Note: the PDK is modified. The flow below ran on ASAP7 with modified .lib files, in which the cells' delays, pin capacitances and power were randomly rescaled. The results are therefore not those of the original ASAP7. The other PDK files (.lef, .gds, wire RC) are unchanged.

--- config.mk ---
export PLATFORM = asap7
export DESIGN_NAME = serial_pattern_detector
export DESIGN_NICKNAME = d
export VERILOG_FILES = /design/src/rtl/serial_pattern_detector.sv
export SDC_FILE = /design/constraint.sdc
export NUM_CORES = 1
export LEC_CHECK = 0
export ABC_AREA = 1
export BUFFER_PORTS_ARGS = -buffer_cell BUFx2_ASAP7_75t_R
export CAP_MARGIN = 10
export CORE_MARGIN = 1
export CORE_UTILIZATION = 35
export CORNER = TC
export DETAILED_ROUTE_END_ITERATION = 10
export PLACE_DENSITY = 0.59
export SLEW_MARGIN = 20
export SYNTH_ARGS = -nofsm -noshare
export SYNTH_HDL_FRONTEND = slang
export SYNTH_SLANG_ARGS = --single-unit
export TC_NLDM_LIB_FILES = /design/modified/asap7sc7p5t_AO_RVT_TT_nldm_211120.lib /design/modified/asap7sc7p5t_INVBUF_RVT_TT_nldm_220122.lib /design/modified/asap7sc7p5t_OA_RVT_TT_nldm_211120.lib /design/modified/asap7sc7p5t_SIMPLE_RVT_TT_nldm_211120.lib /design/modified/asap7sc7p5t_SEQ_RVT_TT_nldm_220123.lib
--- constraint.sdc ---
# times in ps, capacitances in fF
create_clock -name clk -period 770 [get_ports clk]
set_clock_uncertainty 20 [all_clocks]
set_input_delay 154 -clock clk [delete_from_list [all_inputs] [get_ports clk]]
set_output_delay 154 -clock clk [all_outputs]
set_load 10 [all_outputs]
--- src/rtl/serial_pattern_detector.sv ---
// serial_pattern_detector
// Takes the registered serial stream from the upstream flip-flop stage, shifts
// qualified bits into a window and flags every occurrence of PATTERN with a
// one-cycle registered pulse. A saturating counter keeps the number of hits.
// OVERLAP selects whether the bits of one hit may be reused by the next hit
// or whether the window has to refill with fresh bits after each hit.

module serial_pattern_detector #(
  parameter int                       PATTERN_WIDTH = 4,
  parameter logic [PATTERN_WIDTH-1:0] PATTERN       = 4'b1011,
  parameter int                       COUNT_WIDTH   = 8,
  parameter bit                       OVERLAP       = 1'b1
) (
  input  logic                     clk,
  input  logic                     reset,
  input  logic                     din,
  input  logic                     din_valid,
  input  logic                     clear,
  output logic                     match,
  output logic [COUNT_WIDTH-1:0]   match_count,
  output logic                     count_sat,
  output logic [PATTERN_WIDTH-1:0] window
);

  // Wide enough to hold PATTERN_WIDTH itself, not just PATTERN_WIDTH-1.
  localparam int FILL_WIDTH = $clog2(PATTERN_WIDTH + 1);

  // EMPTY: nothing received yet; FILLING: partially loaded window;
  // ARMED: window holds PATTERN_WIDTH genuine bits and can be compared.
  typedef enum logic [1:0] {
    EMPTY   = 2'd0,
    FILLING = 2'd1,
    ARMED   = 2'd2
  } fillState_e;

  fillState_e               state_q, state_d;
  logic [FILL_WIDTH-1:0]    fillCnt_q, fillCnt_d;
  logic [PATTERN_WIDTH-1:0] window_q, window_d;
  logic                     match_q, match_d;
  logic [COUNT_WIDTH-1:0]   count_q, count_d;
  logic                     sat_q, sat_d;

  logic [PATTERN_WIDTH-1:0] shifted;
  logic [FILL_WIDTH-1:0]    fillCntInc;
  logic                     hit;

  // State register; reset is synchronous and active-low and beats everything.
  always_ff @(posedge clk) begin
    if (!reset) begin
      state_q   <= EMPTY;
      fillCnt_q <= '0;
      window_q  <= '0;
      match_q   <= 1'b0;
      count_q   <= '0;
      sat_q     <= 1'b0;
    end else begin
      state_q   <= state_d;
      fillCnt_q <= fillCnt_d;
      window_q  <= window_d;
      match_q   <= match_d;
      count_q   <= count_d;
      sat_q     <= sat_d;
    end
  end

  // Next-state logic: clear wins over a valid bit, idle edges hold everything
  // except the match pulse, which only ever lasts one cycle.
  always_comb begin
    state_d    = state_q;
    fillCnt_d  = fillCnt_q;
    window_d   = window_q;
    match_d    = 1'b0;
    count_d    = count_q;
    sat_d      = sat_q;
    shifted    = {window_q[PATTERN_WIDTH-2:0], din};
    fillCntInc = fillCnt_q + FILL_WIDTH'(1);
    hit        = 1'b0;

    if (clear) begin
      state_d   = EMPTY;
      fillCnt_d = '0;
      window_d  = '0;
      count_d   = '0;
      sat_d     = 1'b0;
    end else if (din_valid) begin
      window_d = shifted;

      case (state_q)
        EMPTY: begin
          state_d   = FILLING;
          fillCnt_d = FILL_WIDTH'(1);
        end
        FILLING: begin
          fillCnt_d = fillCntInc;
          if (fillCntInc == FILL_WIDTH'(PATTERN_WIDTH)) begin
            state_d = ARMED;
          end
        end
        ARMED: begin
          state_d = ARMED;
        end
        default: begin
          state_d   = EMPTY;
          fillCnt_d = '0;
        end
      endcase

      // Compare against the window as it will be after this bit, and only
      // once the window is fully populated with received bits.
      hit = (state_d == ARMED) && (shifted == PATTERN);

      if (hit) begin
        match_d = 1'b1;
        if (count_q != {COUNT_WIDTH{1'b1}}) begin
          count_d = count_q + COUNT_WIDTH'(1);
        end
        if (count_d == {COUNT_WIDTH{1'b1}}) begin
          sat_d = 1'b1;
        end
        // Without overlap only the fill tracking restarts; the window keeps
        // its contents, but it cannot match again until refilled.
        if (!OVERLAP) begin
          state_d   = EMPTY;
          fillCnt_d = '0;
        end
      end
    end
  end

  assign match       = match_q;
  assign match_count = count_q;
  assign count_sat   = sat_q;
  assign window      = window_q;

endmodule

--- asap7_excerpts/config.mk ---
# Some lines of asap7/config.mk
# The design's config.mk overrides what is set with ?=.
export DONT_USE_CELLS          = *x1p*_ASAP7* *xp*_ASAP7*
export DONT_USE_CELLS          += SDF* ICG*
export MIN_ROUTING_LAYER       ?= M2
export MIN_CLK_ROUTING_LAYER   ?= M4
export MAX_ROUTING_LAYER       ?= M7
--- asap7_excerpts/tech.lef ---
# Some lines of asap7/lef/asap7_tech_1x_201209.lef
LAYER M2
  TYPE ROUTING ;
  DIRECTION HORIZONTAL ;
  WIDTH 0.018 ;
  PITCH 0.045 0.036 ;
END M2
LAYER M3
  TYPE ROUTING ;
  DIRECTION VERTICAL ;
  PITCH 0.036 ;
  WIDTH 0.018 ;
END M3
LAYER M4
  TYPE ROUTING ;
  DIRECTION HORIZONTAL ;
  PITCH 0.048 ;
  WIDTH 0.024 ;
END M4
LAYER M5
  TYPE ROUTING ;
  DIRECTION VERTICAL ;
  PITCH 0.048 ;
  WIDTH 0.024 ;
END M5
LAYER M6
  TYPE ROUTING ;
  DIRECTION HORIZONTAL ;
  PITCH 0.064 ;
  WIDTH 0.032 ;
END M6
LAYER M7
  TYPE ROUTING ;
  DIRECTION VERTICAL ;
  PITCH 0.064 ;
  WIDTH 0.032 ;
  TYPE ROUTING ;
  DIRECTION VERTICAL ;
END M7
# Some lines of asap7/lef/asap7sc7p5t_28_R_1x_220121a.lef
SITE asap7sc7p5t
  CLASS CORE ;
  SIZE 0.054 BY 0.270 ;
END asap7sc7p5t
--- asap7_excerpts/setRC.tcl ---
# Some lines of asap7/setRC.tcl
# Resistance in kohm and capacitance in fF, per um of wire. Final timing uses extracted values instead.
set_layer_rc -layer M2 -resistance 4.62311E-02 -capacitance 1.84542E-01
set_layer_rc -layer M3 -resistance 3.63251E-02 -capacitance 1.53955E-01
set_layer_rc -layer M4 -resistance 2.03083E-02 -capacitance 1.89434E-01
set_layer_rc -layer M5 -resistance 1.93005E-02 -capacitance 1.71593E-01
set_layer_rc -layer M6 -resistance 1.18619E-02 -capacitance 1.76146E-01
set_layer_rc -layer M7 -resistance 1.25311E-02 -capacitance 1.47030E-01
set_wire_rc -signal -resistance 3.23151E-02 -capacitance 1.73323E-01
set_wire_rc -clock -resistance 5.13971E-02 -capacitance 1.44549E-01
--- asap7_excerpts/modified/cells.lib ---
/* modified .lib (not the original values) */
/* Excerpt of the modified library that the flow read. Cells: for some kinds of gate, the type with
   the most instances after synthesis of the first run. It also covers part of the worst setup path
   after layout of the first run. Some of that path's arcs have their delay table, with only the
   index points near the path's slews and loads. Further tables are examples, with their first few
   index points only. Units and nominal conditions, the same in each file, are given once.
   Everything else is left out. */
/* /design/modified/asap7sc7p5t_AO_RVT_TT_nldm_211120.lib (modified) */
library (asap7sc7p5t_AO_RVT_TT_nldm_211120) {
  delay_model : table_lookup;
  capacitive_load_unit (1,ff);
  leakage_power_unit : "1pW";
  time_unit : "1ps";
  voltage_unit : "1V";
  nom_voltage : 0.7;
  lu_table_template (delay_template_7x7_x1) {
    variable_1 : input_net_transition;
    variable_2 : total_output_net_capacitance;
  }
  cell (AO21x1_ASAP7_75t_R) {
    area : 0.08748;
    leakage_power () {
      value : 240.239;
    }
    pin (Y) {
      direction : output;
      function : "(A1 * A2) + (B)";
      timing () {
        related_pin : "A1";
        timing_sense : positive_unate;
        timing_type : combinational;
        cell_rise (delay_template_7x7_x1) {
          index_1 ("5, 10");
          index_2 ("0.72, 1.44");
          values ( \
            "16.9968, 20.3328", \
            "18.1262, 21.4606" \
          );
        }
      }
    }
    pin (A1) {
      direction : input;
      capacitance : 0.828477;
    }
    pin (A2) {
      direction : input;
      capacitance : 0.84933;
    }
    pin (B) {
      direction : input;
      capacitance : 0.850398;
    }
  }
}
/* /design/modified/asap7sc7p5t_INVBUF_RVT_TT_nldm_220122.lib (modified) */
library (asap7sc7p5t_INVBUF_RVT_TT_nldm_211120) {
  lu_table_template (delay_template_7x7_x1) {
    variable_1 : input_net_transition;
    variable_2 : total_output_net_capacitance;
  }
  cell (BUFx2_ASAP7_75t_R) {
    area : 0.0729;
    leakage_power () {
      value : 272.852;
    }
    pin (Y) {
      direction : output;
      function : "A";
      timing () {
        related_pin : "A";
        timing_sense : positive_unate;
        timing_type : combinational;
        cell_rise (delay_template_7x7_x1) {
          index_1 ("40, 80");
          index_2 ("5.76, 11.52");
          values ( \
            "27.4709, 36.0209", \
            "33.0151, 41.611" \
          );
        }
      }
    }
    pin (A) {
      direction : input;
      capacitance : 0.630449;
    }
  }
  cell (INVx1_ASAP7_75t_R) {
    area : 0.04374;
    leakage_power () {
      value : 99.7597;
    }
    pin (Y) {
      direction : output;
      function : "!A";
      timing () {
        related_pin : "A";
        timing_sense : negative_unate;
        timing_type : combinational;
        cell_rise (delay_template_7x7_x1) {
          index_1 ("40, 80, 160");
          index_2 ("2.88, 5.76");
          values ( \
            "30.2126, 42.7592", \
            "41.4525, 58.122", \
            "56.7753, 80.0048" \
          );
        }
      }
    }
    pin (A) {
      direction : input;
      capacitance : 0.737714;
    }
  }
}
/* /design/modified/asap7sc7p5t_OA_RVT_TT_nldm_211120.lib (modified) */
library (asap7sc7p5t_OA_RVT_TT_nldm_211120) {
  lu_table_template (delay_template_7x7_x1) {
    variable_1 : input_net_transition;
    variable_2 : total_output_net_capacitance;
  }
  cell (OA21x2_ASAP7_75t_R) {
    area : 0.10206;
    leakage_power () {
      value : 257.842;
    }
    pin (Y) {
      direction : output;
      function : "(A1 * B) + (A2 * B)";
      timing () {
        related_pin : "A1";
        timing_sense : positive_unate;
        timing_type : combinational;
        cell_rise (delay_template_7x7_x1) {
          index_1 ("5, 10, 20");
          index_2 ("1.44, 2.88");
          values ( \
            "26.0833, 30.6437", \
            "27.964, 32.5214", \
            "32.0575, 36.5457" \
          );
        }
      }
    }
    pin (A1) {
      direction : input;
      capacitance : 0.676714;
    }
    pin (A2) {
      direction : input;
      capacitance : 0.713567;
    }
    pin (B) {
      direction : input;
      capacitance : 0.698638;
    }
  }
}
/* /design/modified/asap7sc7p5t_SIMPLE_RVT_TT_nldm_211120.lib (modified) */
library (asap7sc7p5t_SIMPLE_RVT_TT_nldm_211120) {
  lu_table_template (delay_template_7x7_x1) {
    variable_1 : input_net_transition;
    variable_2 : total_output_net_capacitance;
  }
  power_lut_template (power_template_7x7_x1) {
    variable_1 : input_transition_time;
    variable_2 : total_output_net_capacitance;
  }
  cell (AND2x2_ASAP7_75t_R) {
    area : 0.08748;
    leakage_power () {
      value : 224.679;
    }
    pin (Y) {
      direction : output;
      function : "(A * B)";
      timing () {
        related_pin : "A";
        timing_sense : positive_unate;
        timing_type : combinational;
        cell_rise (delay_template_7x7_x1) {
          index_1 ("5, 10");
          index_2 ("1.44, 2.88");
          values ( \
            "13.7351, 16.2679", \
            "14.5913, 17.1164" \
          );
        }
      }
      internal_power () {
        related_pin : "B";
        rise_power (power_template_7x7_x1) {
          index_1 ("5, 10, 20");
          index_2 ("1.44, 2.88, 5.76");
          values ( \
            "0.182101, 0.190345, 0.198787", \
            "0.178584, 0.186737, 0.195372", \
            "0.172248, 0.17698, 0.184511" \
          );
        }
      }
    }
    pin (A) {
      direction : input;
      capacitance : 0.502659;
    }
    pin (B) {
      direction : input;
      capacitance : 0.547375;
    }
  }
  cell (NAND2x1_ASAP7_75t_R) {
    area : 0.08748;
    leakage_power () {
      value : 167.873;
    }
    pin (Y) {
      direction : output;
      function : "(!A) + (!B)";
      timing () {
        related_pin : "A";
        timing_sense : negative_unate;
        timing_type : combinational;
        cell_rise (delay_template_7x7_x1) {
          index_1 ("5, 10, 20");
          index_2 ("0.72, 1.44");
          values ( \
            "12.3487, 15.8761", \
            "14.3901, 18.0333", \
            "18.7433, 22.3179" \
          );
        }
      }
    }
    pin (A) {
      direction : input;
      capacitance : 1.46547;
    }
    pin (B) {
      direction : input;
      capacitance : 1.46569;
    }
  }
  cell (NOR2x1_ASAP7_75t_R) {
    area : 0.08748;
    leakage_power () {
      value : 100.117;
    }
    pin (Y) {
      direction : output;
      function : "(!A * !B)";
      timing () {
        related_pin : "A";
        timing_sense : negative_unate;
        timing_type : combinational;
        cell_rise (delay_template_7x7_x1) {
          index_1 ("5, 10");
          index_2 ("0.72, 1.44");
          values ( \
            "7.40693, 9.64603", \
            "8.60691, 10.8637" \
          );
        }
      }
      internal_power () {
        related_pin : "B";
        rise_power (power_template_7x7_x1) {
          index_1 ("5, 10");
          index_2 ("0.72, 1.44, 2.88");
          values ( \
            "0.173342, 0.176739, 0.17918", \
            "0.167846, 0.173073, 0.174523" \
          );
        }
      }
    }
    pin (A) {
      direction : input;
      capacitance : 1.472;
    }
    pin (B) {
      direction : input;
      capacitance : 1.49525;
    }
  }
}
/* /design/modified/asap7sc7p5t_SEQ_RVT_TT_nldm_220123.lib (modified) */
library (asap7sc7p5t_SEQ_RVT_TT_nldm_220123) {
  lu_table_template (delay_template_7x7) {
    variable_1 : input_net_transition;
    variable_2 : total_output_net_capacitance;
  }
  power_lut_template (passive_power_template_7x1) {
    variable_1 : input_transition_time;
  }
  cell (DFFHQNx1_ASAP7_75t_R) {
    area : 0.2916;
    leakage_power () {
      value : 273.387;
    }
    pin (QN) {
      direction : output;
      function : "IQN";
      timing () {
        related_pin : "CLK";
        timing_sense : non_unate;
        timing_type : rising_edge;
        cell_fall (delay_template_7x7) {
          index_1 ("20, 40");
          index_2 ("2.88, 5.76, 11.52");
          values ( \
            "72.2684, 86.314, 109.63", \
            "78.6278, 92.6758, 116.009" \
          );
        }
      }
    }
    pin (CLK) {
      direction : input;
      capacitance : 0.531704;
      internal_power () {
        when : "(!D * !QN)";
        fall_power (passive_power_template_7x1) {
          index_1 ("5, 10");
          values ( \
            "0.413163, 0.410692" \
          );
        }
      }
    }
    pin (D) {
      direction : input;
      capacitance : 0.625881;
    }
    ff (IQN,IQNN) {
      clocked_on : "CLK";
      next_state : "!D";
    }
  }
}
(results with the modified .lib)
# Cells and area after synthesis of the first run, for the excerpt's cell types
# synth_cell_usage
cell	count	total_area_um2
INVx1	25	1.094
DFFHQNx1	19	5.540
AND2x2	18	1.575
NOR2x1	15	1.312
OA21x2	12	1.225
AO21x1	11	0.962
NAND2x1	7	0.612
BUFx2	1	0.073
types not in the excerpt (11)	26	2.654
all cells	134	15.047

# Cell delays on the worst setup path of the routed design of the first run
# Loads are pin plus wire capacitance. Wire resistance can move a delay away from a plain table lookup.
# layout_launch
path_kind	register -> output
launch_clock_arrival_ps	34.8
# layout_arcs
cell	arc	edges	input_wire_delay_ps	in_slew_ps	load_fF	cell_delay_ps
DFFHQNx1	CLK to QN	rise to fall	0.0	26.7	3.74	78.5
INVx1	A to Y	fall to rise	0.2	47.0	3.69	35.8
BUFx2	A to Y	rise to rise	0.3	45.8	10.14	34.2
# layout_capture
arrival_time_ps	184.7
required_time_ps	596.0
slack_ps	411.3

(results with the modified .lib)
==> results.yml, run 1 <==
worst_setup_path:
  critPathArrivalTime_ps: 185
  crit_type: "reg -> out"
  cp.required_ps: 596
  crit_buf_inv: 2
  max_stage_delay_ps: 79
  crit_fanout: 4
  path_cells: "INVx1, BUFx2"
  critPathTopFamily: "flip-flops"
  start_kind: "flop"
  cp_slowest_cell: "DFFHQNx1"
  end_kind: "primary output"
timing:
  max_freq_mhz: 2790
  slew_violations: 0
  whs_ps: 51.8
  rsz0062_at_grt: "no"
  setup_viol: 0
  period_share_pct: 46.6
  max_slew.worst_pin.slew_ps: 122
  timing.slew.headroom_pct: 61.9
  setup_tns_ps: 0
  hold_viol: 0
  min_period_ps: 359
finish:
  design_area_sq_um: 17.9
  fillCellCount: 230
  regArea_sq_um: 5.54
  antenna_cells: 0
  multi_input_area_sq_um: 8.15
  utilization_pct: 44.5
  drive_gt1_share_pct: 38.1
  area_delta_synth_final_pct: 19.1
  nets: 161
detailed_routing:
  drc: 0
  wl_per_cell_um: 1.25
  ant_nets: 0
  vias: 1065
  drtPass1Iterations: 2
  drt_iter0_drc: 1
  drt_wl_total_um: 252
  viasPerCell: 5.30
clocking:
  cts_buffers: 3
  h-tree-depth: 1
  path_clk_slew_ps: 27
  cts_setup_buffers: 0
  cts_tree: "done"
  cts_sinks: 19
  root_buffer: "BUFx2"
  cts_hold_buf: 0
  cts_buffer_depth: 2
  clkLatencyLatePin_ps: 35
  ctsResizeCount: 0
placement:
  placed_cell_area_sq_um: 17.6
  gp_congestion: 0.499
  dp_hpwl_um: 204
  portBuffers: 18
synthesis:
  synth_cell_types: 19
  synth_warnings: 1
  synth_nets: 139
  avgSynthCellArea_sq_um: 0.112
  synthesis.area_sq_um: 15.0
  yosysSeqAreaShare_pct: 36.8
  ys_ff_latch: 19
  synthCells: 134
power_and_ir_drop:
  cellLeakagePower_nw: 26.8
  finalPower_w: 0.0000401
  irDropWorstVdd_mv: 0.803
  p_per_area_mw_per_mm2: 2240
grt:
  grt_usage_pct: 4.38
  grt-ovfl-total: 0
  grt_pass1_wl_um: 432
  grt_max_degree: 17
  grt_pass1_vias: 1051
floorplan:
  die_area_sq_um: 73.2
  rows: 23
  start_util_pct: 37.4
  dieWidth_um: 8.56
  die_y_um: 8.56
  coreArea_sq_um: 40.2
  io_pins: 19
job:
  drv_cap: 0
outcome:
  status: "finished clean"
worst_hold_path:
  hold_path.class: "reg -> reg"
-- power breakdown --
group          switching [W]   total (W)  internal, W  leakage (nW)
Clock             0.00000965   0.0000141   0.00000444         0.546
Sequential       0.000000363   0.0000215    0.0000212          4.97
Combinational     0.00000290  0.00000447   0.00000154          21.3
Total              0.0000129   0.0000401    0.0000272          26.8
-- cells in the mapped netlist (all sizes together) --
cell type / count / area [sq um]
BUF: 1 / 0.0729
OA211: 1 / 0.117
AO22: 1 / 0.131
AO21: 11 / 0.962
AND2: 20 / 1.87
NOR2: 15 / 1.31
OAI21: 2 / 0.233
NOR3: 1 / 0.160
NAND2: 7 / 0.612
AND4: 2 / 0.204
AOI21: 3 / 0.350
DFFHQN: 19 / 5.54
OA21: 12 / 1.22
INV: 28 / 1.28
AND3: 11 / 0.977
-- cell families after synthesis --
logic type	count (synthesis)	share of synthesized area, %
buffers and inverters	29	9.01
AND/OR/NAND/NOR	56	34.1
flip-flops	19	36.8
AO/OA/AOI/OAI	30	20.1
-- metrics by stage --
stage / std cells / setup slack [ps]
after floorplan: 134 / 431
after global placement: 197 / 401
after detailed placement: 197 / 397
after CTS: 201 / 410
after global routing: 201 / 403
final: 201 / 411
-- layer usage --
layer,routed length (um),track usage (%)
M7,0,0
M6,0,0
M5,8,1.49
M4,22,2.03
M3,117,8.46
M2,104,9.39
-- path summary, 6_finish.rpt --
kind / startpoint / to / slack [ps] / depth (start not counted)
worst max-delay path: match_count[6] / match_count[6] / 411 / 2
worst min-delay path: count_sat / count_sat / 52 / 3
worst max register to register: state_q[0] / match_count[0] / 477 / 6
worst min register to register: count_sat / count_sat / 52 / 3
-- final cells by class --
cell class / count / share of cell area [%]
Timing Repair Buffer: 18 / 7.32
Tap cell: 46 / 7.49
Clock buffer: 4 / 1.63
Multi-Input combinational cell: 86 / 45.5
Inverter: 28 / 7.16
Sequential cell: 19 / 30.9
-- registers in the layout (all words and copies together), names as in the netlist --
register and cells:
count_sat 1, window 4, fillCnt_q 3, match 1, state_q 2, match_count 8
-- worst min-delay path, delay by kind of cell, from the launching register on --
family / cells / cell delay, ps
flip-flops: 1 / 58
AND/OR/NAND/NOR: 1 / 8
AO/OA/AOI/OAI: 1 / 11
buffers and inverters: 1 / 14
-- placed cells by master (no fill, tap or decap) --
cell type   n
AOI21x1     3
INVx1      25
INVx2       2
OA211x2     1
AND2x4      2
OAI21x1     2
INVx3       1
AND2x2     18
NOR3x1      1
OA21x2     12
AND3x1     10
AO22x1      1
AO21x1     11
NAND2x1     7
DFFHQNx1   19
AND4x1      2
NOR2x1     15
BUFx2      22
AND3x2      1
Power figures use the tool's default switching activity.
==> run 2, diff against run 1 <==
--- a/config.mk
+++ b/config.mk
@@ -12,7 +12,7 @@
 export CORE_UTILIZATION = 35
 export CORNER = TC
 export DETAILED_ROUTE_END_ITERATION = 10
-export PLACE_DENSITY = 0.59
+export PLACE_DENSITY = 0.61
 export SLEW_MARGIN = 20
 export SYNTH_ARGS = -nofsm -noshare
 export SYNTH_HDL_FRONTEND = slang
==> constraint.sdc (replaced) <==
# times in ps, capacitances in fF
create_clock -name clk -period 300 [get_ports clk]
set_clock_uncertainty 20 [all_clocks]
set_input_delay 60 -clock clk [delete_from_list [all_inputs] [get_ports clk]]
set_output_delay 60 -clock clk [all_outputs]
set_load 10 [all_outputs]
(results with the modified .lib)
==> run 2 against run 1 <==
  * Flip-flop and latch count stayed put
  * Via count is 2.6% lower
  * Utilization is 0.65 points higher
  * Worst hold slack worse by 16 ps
  * Combinational power grew to 2.6 times the previous value
  * Sequential share of layout area is 0.45 points lower
  * Critical path depth is 5 higher
  * Total power grew to 2.6 times the previous value
  * Critical path type is now reg -> reg
  * Largest cell class unchanged
==> results.yml, run 2 (same netlist as run 1, synthesis figures left out) <==
power_and_ir_drop:
  p_seq_share_pct: 53.6
  power_frac_comb_pct: 11.0
  cellLeakagePower_nw: 28.1
  p_per_area_mw_per_mm2: 5670
  switching_share_pct: 32.4
  netSwitchingPower_w: 0.0000334
  internal_power_w: 0.0000697
  irDropWorstVdd_mv: 2.01
  p_clk_share_pct: 35.3
timing:
  slew_violations: 0
  setup_slack_ps: 27.9
  timing.slew.headroom_pct: 75.4
  period_share_pct: 90.7
  min_period_ps: 272
  max_slew.worst_pin.slew_ps: 78.8
  setup_viol: 0
  hold_viol: 0
  rsz0062_at_grt: "no"
  max_freq_mhz: 3680
  setup_tns_ps: 0
floorplan:
  start_util_pct: 37.4
  die_area_sq_um: 73.2
  io_pins: 19
  rows: 23
  die_y_um: 8.56
  coreArea_sq_um: 40.2
  dieWidth_um: 8.56
clocking:
  path_clk_slew_ps: 27
  h-tree-depth: 1
  cts_buffers: 3
  cts_hold_buf: 0
  cts_setup_buffers: 0
  root_buffer: "BUFx2"
  cts_sinks: 19
  cts_tree: "done"
  ctsResizeCount: 0
  cts_buffer_depth: 2
  clkLatencyLatePin_ps: 35
worst_setup_path:
  crit_type: "reg -> reg"
  ff2ff_setup_slack_ps: 28
  r2r-end: "match_count[1]"
  cp.required_ps: 303
  critPathArrivalTime_ps: 275
  r2r_start: "state_q[0]"
  end_kind: "flop"
  worst-r2r-cell-count: 7
  start_kind: "flop"
  crit_fanout: 6
detailed_routing:
  vias: 1037
  drc: 0
  m4_length_um: 16
  drt_iter0_drc: 6
  wl_m2_um: 107
  wl_per_cell_um: 1.22
  drt_wl_total_um: 249
  ant_nets: 0
  m3_length_um: 112
  drtPass1Iterations: 3
  viasPerCell: 5.08
placement:
  gp_congestion: 0.493
  dp_hpwl_um: 202
  dp_slack_ps: 30.0
  dp_cells: 200
  placed_cell_area_sq_um: 17.9
  portBuffers: 18
worst_hold_path:
  hold_path.class: "in -> reg"
  timing.hold.worst_path_depth: 3
  hold_end: "fillCnt_q[1]"
  worstHoldStart: "reset"
finish:
  nets: 164
  final_common_cell: "INVx1"
  design_area_sq_um: 18.2
  area_delta_synth_final_pct: 20.8
  largest_register_ffs: 8
  antenna_cells: 0
  drive_gt1_share_pct: 39.2
  final_cell_mix: "25 x INVx1, 22 x BUFx2, 19 x DFFHQNx1"
  final_cells: 204
outcome:
  status: "finished clean"
grt:
  grt_pass1_vias: 1017
  grt_max_degree: 17
  grt-ovfl-total: 0
  grt_usage_pct: 4.24
  grt_pass1_wl_um: 405
job:
  drv_cap: 0
run 2: cell count changes in the layout (fill, tap and decap cells not counted):
cell	before	now
BUFx3	0	3
run 2: power by group through the flow:
| stage | Clock [W] | Sequential [W] | Combinational [W] |
|---|---|---|---|
| 6_report | 0.0000364 | 0.0000553 | 0.0000114 |
| 5_1_grt | 0.0000390 | 0.0000553 | 0.0000119 |
| 4_1_cts | 0.0000370 | 0.0000553 | 0.0000114 |
| 3_5_place_dp | 0 | 0.0000576 | 0.0000114 |
| 3_3_place_gp | 0 | 0.0000576 | 0.0000113 |
| 2_1_floorplan | 0 | 0.0000576 | 0.00000908 |
run 2: layer usage:
| metal | part of all wire (%) | track usage [%] | up-vias |
|---|---|---|---|
| M6 | 0 | 0 | 0 |
| M7 | 0 | 0 | - |
| M2 | 43 | 8.99 | 518 |
| M5 | 5.2 | 2.52 | 0 |
| M4 | 6.4 | 1.53 | 14 |
| M1 | - | - | 468 |
| M3 | 45 | 7.79 | 37 |
run 2: per-stage QoR:
step / hold slack (ps) / power (W) / utilization, %
floorplan: 52.6 / 0.0000666 / -
global placement: 52.5 / 0.0000689 / 44.5
detailed placement: 54.7 / 0.0000690 / 44.5
CTS: 35.4 / 0.000104 / 45.2
global route: 34.6 / 0.000106 / 45.2
finish: 35.9 / 0.000103 / 45.2
run 2: layout make-up:
type / instances / area (sq um)
well taps: 46 / 1.34
inverters: 28 / 1.28
flip-flops and latches: 19 / 5.54
multi-input cells: 86 / 8.15
repair buffers: 21 / 1.57
clock buffers: 4 / 0.292
fillers: 207 / 22.1
run 2: worst max path at each step:
stage	startpoint	endpoint
floorplan	state_q[0]	match_count[0]
global placement	state_q[0]	match_count[1]
detailed placement	state_q[0]	match_count[1]
CTS	state_q[0]	match_count[1]
global route	state_q[0]	match_count[1]
finish	state_q[0]	match_count[1]
run 2: worst max-delay path, cell delays in order (launching register included):
cell      delay, ps
DFFHQNx1         82
INVx3            21
AND2x4           16
AND3x2           25
OAI21x1          34
BUFx3            27
NAND2x1          13
AND3x1           19
==> run 3, diff against run 2 <==
--- a/config.mk
+++ b/config.mk
@@ -5,14 +5,13 @@
 export SDC_FILE = /design/constraint.sdc
 export NUM_CORES = 1
 export LEC_CHECK = 0
-export ABC_AREA = 1
 export BUFFER_PORTS_ARGS = -buffer_cell BUFx2_ASAP7_75t_R
 export CAP_MARGIN = 10
 export CORE_MARGIN = 1
 export CORE_UTILIZATION = 35
 export CORNER = TC
 export DETAILED_ROUTE_END_ITERATION = 10
-export PLACE_DENSITY = 0.61
+export PLACE_DENSITY = 0.62
 export SLEW_MARGIN = 20
 export SYNTH_ARGS = -nofsm -noshare
 export SYNTH_HDL_FRONTEND = slang
(results with the modified .lib)
==> run 3 against run 2 <==
  * Design area down 1.9%
  * Via count grew 4.6%
  * Sequential share of layout area up 0.68 points
  * Synthesized area down 8.3%
  * Synthesized cell count shrank 16%
  * Die area is 6.4% lower
  * Worst setup slack got worse by 19 ps
  * Maximum frequency is 6.5% lower
  * Sequential power hardly changed
  * Count of clock-buffer cells in the layout is the same
==> results.yml, run 3 <==
placement:
  dp_cells: 188
  dp_hpwl_um: 195
  portBuffers: 18
  gp_congestion: 0.490
detailed_routing:
  drt_iter0_drc: 33
  wl_per_cell_um: 1.28
  wl_m2_um: 101
  drc: 0
  ant_nets: 0
  m3_length_um: 118
  drt_wl_total_um: 245
  vias: 1085
  drtPass1Iterations: 3
  viasPerCell: 5.65
  m4_length_um: 20
finish:
  largest_register_ffs: 8
  area_delta_synth_final_pct: 29.3
  fillCellCount: 214
  final_cell_mix: "22 x BUFx2, 21 x INVx1, 18 x DFFHQNx1"
  drive_gt1_share_pct: 44.6
  final_cells: 192
  antenna_cells: 0
  final_common_cell: "BUFx2"
  nets: 154
  regArea_sq_um: 5.55
  multi_input_area_sq_um: 7.00
timing:
  min_period_ps: 291
  setup_tns_ps: 0
  max_freq_mhz: 3430
  rsz0062_at_grt: "no"
  timing.slew.headroom_pct: 79.3
  hold_viol: 0
  slew_violations: 0
  setup_viol: 0
  max_slew.worst_pin.slew_ps: 66.4
  period_share_pct: 97.0
power_and_ir_drop:
  p_per_area_mw_per_mm2: 5910
  cellLeakagePower_nw: 28.7
  irDropWorstVdd_mv: 1.55
synthesis:
  yosysSeqAreaShare_pct: 40.2
  avgSynthCellArea_sq_um: 0.122
  synth_cell_types: 25
  synth_nets: 118
  ys_async_sr_fraction_pct: 0
  ys_top_cells_by_count: "22 x INVx1, 19 x DFFHQNx1, 9 x AND3x1, 8 x OA211x2"
  ys_ff_latch: 19
  synth_warnings: 1
  synthesis.area_sq_um: 13.8
  synth_top_area_share_pct: 40.2
  synth_top_area_cell: "DFFHQNx1"
  ys.flop_type: "DFFHQNx1"
  synthCells: 113
  synth_area_leaders: "DFFHQNx1 40%, INVx1 7.0%, OA211x2 6.8%, AND3x1 5.7%, AO21x1 3.8%"
  yosysMostFrequentCell: "INVx1"
outcome:
  status: "finished clean"
grt:
  grt_max_degree: 18
  grt-ovfl-total: 0
  grt_pass1_vias: 1036
  grt_pass1_wl_um: 423
  grt_usage_pct: 4.86
worst_hold_path:
  hold_path.class: "in -> reg"
  worstHoldStart: "reset"
clocking:
  cts_buffers: 3
  cts_sinks: 19
  cts_tree: "done"
  ctsResizeCount: 0
  h-tree-depth: 1
  cts_hold_buf: 0
  path_clk_slew_ps: 26
  cts_buffer_depth: 2
  clkLatencyLatePin_ps: 35
  root_buffer: "BUFx2"
  cts_setup_buffers: 0
worst_setup_path:
  end_kind: "flop"
  critPathArrivalTime_ps: 301
  cp-startpoint: "state_q[1]"
  cp.required_ps: 310
  r2r_start: "state_q[1]"
  start_kind: "flop"
  crit_type: "reg -> reg"
  crit_fanout: 9
job:
  drv_cap: 0
floorplan:
  die_y_um: 8.28
  coreArea_sq_um: 36.9
  start_util_pct: 37.4
  die_area_sq_um: 68.5
  rows: 22
  io_pins: 19
  dieWidth_um: 8.28
run 3: cell count changes in the layout (fill, tap and decap cells not counted), sizes merged, moves of 5 or more:
cell / change
BUF: +13
OR4: +5
OR3: +7
NOR2: -11
INV: -6
OA21: -8
AND2: -15
OA211: +7
run 3: final timing paths:
check                           slack, ps              to  cells past startpoint
worst max register to register          9  match_count[6]                      5
worst min register to register         49  match_count[7]                      1
worst min-delay path                   34      state_q[1]                      3
worst max-delay path                    9  match_count[6]                      5
run 3: routing by layer:
metal	global-route usage, %	part of all wire [%]	up-vias
M3	9.23	48	56
M1	-	-	453
M7	0	0	-
M5	1.74	2.0	0
M2	10.8	41	565
M4	1.90	8.2	11
M6	0	0	0
run 3: worst max-delay path, cell delays in order (launching register included):
cell	delay, ps
DFFHQNx2	82
BUFx3	24
OR3x2	35
AO21x2	42
OR3x2	41
OA211x2	41
run 3: kinds of logic after synthesis:
kind of cell	Yosys count	share of synthesized area, %
buf+inv	25	9.09
simple gates	40	27.4
flops	19	40.2
compound gates	29	23.4
run 3: cell type report:
type                    count  share of cell area (%)
clock buffers               4                    1.64
well taps                  44                    7.20
inverters                  22                    5.56
repair buffers             34                    15.2
multi-input cells          69                    39.2
flip-flops and latches     19                    31.2
run 3: where the power goes:
group | total, W | switching (W) | internal [W]
clock network | 0.0000367 | 0.0000254 | 0.0000114
registers | 0.0000552 | 0.000000838 | 0.0000543
logic | 0.0000134 | 0.00000888 | 0.00000446
total | 0.000105 | 0.0000351 | 0.0000702
run 3: metrics by stage:
step / hold slack, ps / utilization, % / total power (W) / area, sq um / worst slack [ps]
finish: 33.8 / 48.3 / 0.000105 / 17.8 / 8.87
global route: 34.7 / 48.3 / 0.000109 / 17.8 / 6.37
CTS: 33.8 / 48.3 / 0.000106 / 17.8 / 11.0
floorplan: 46.2 / - / 0.0000669 / 13.8 / -4.59
global placement: 49.0 / 47.5 / 0.0000709 / 17.5 / 13.2
detailed placement: 49.8 / 47.5 / 0.0000710 / 17.5 / 10.2
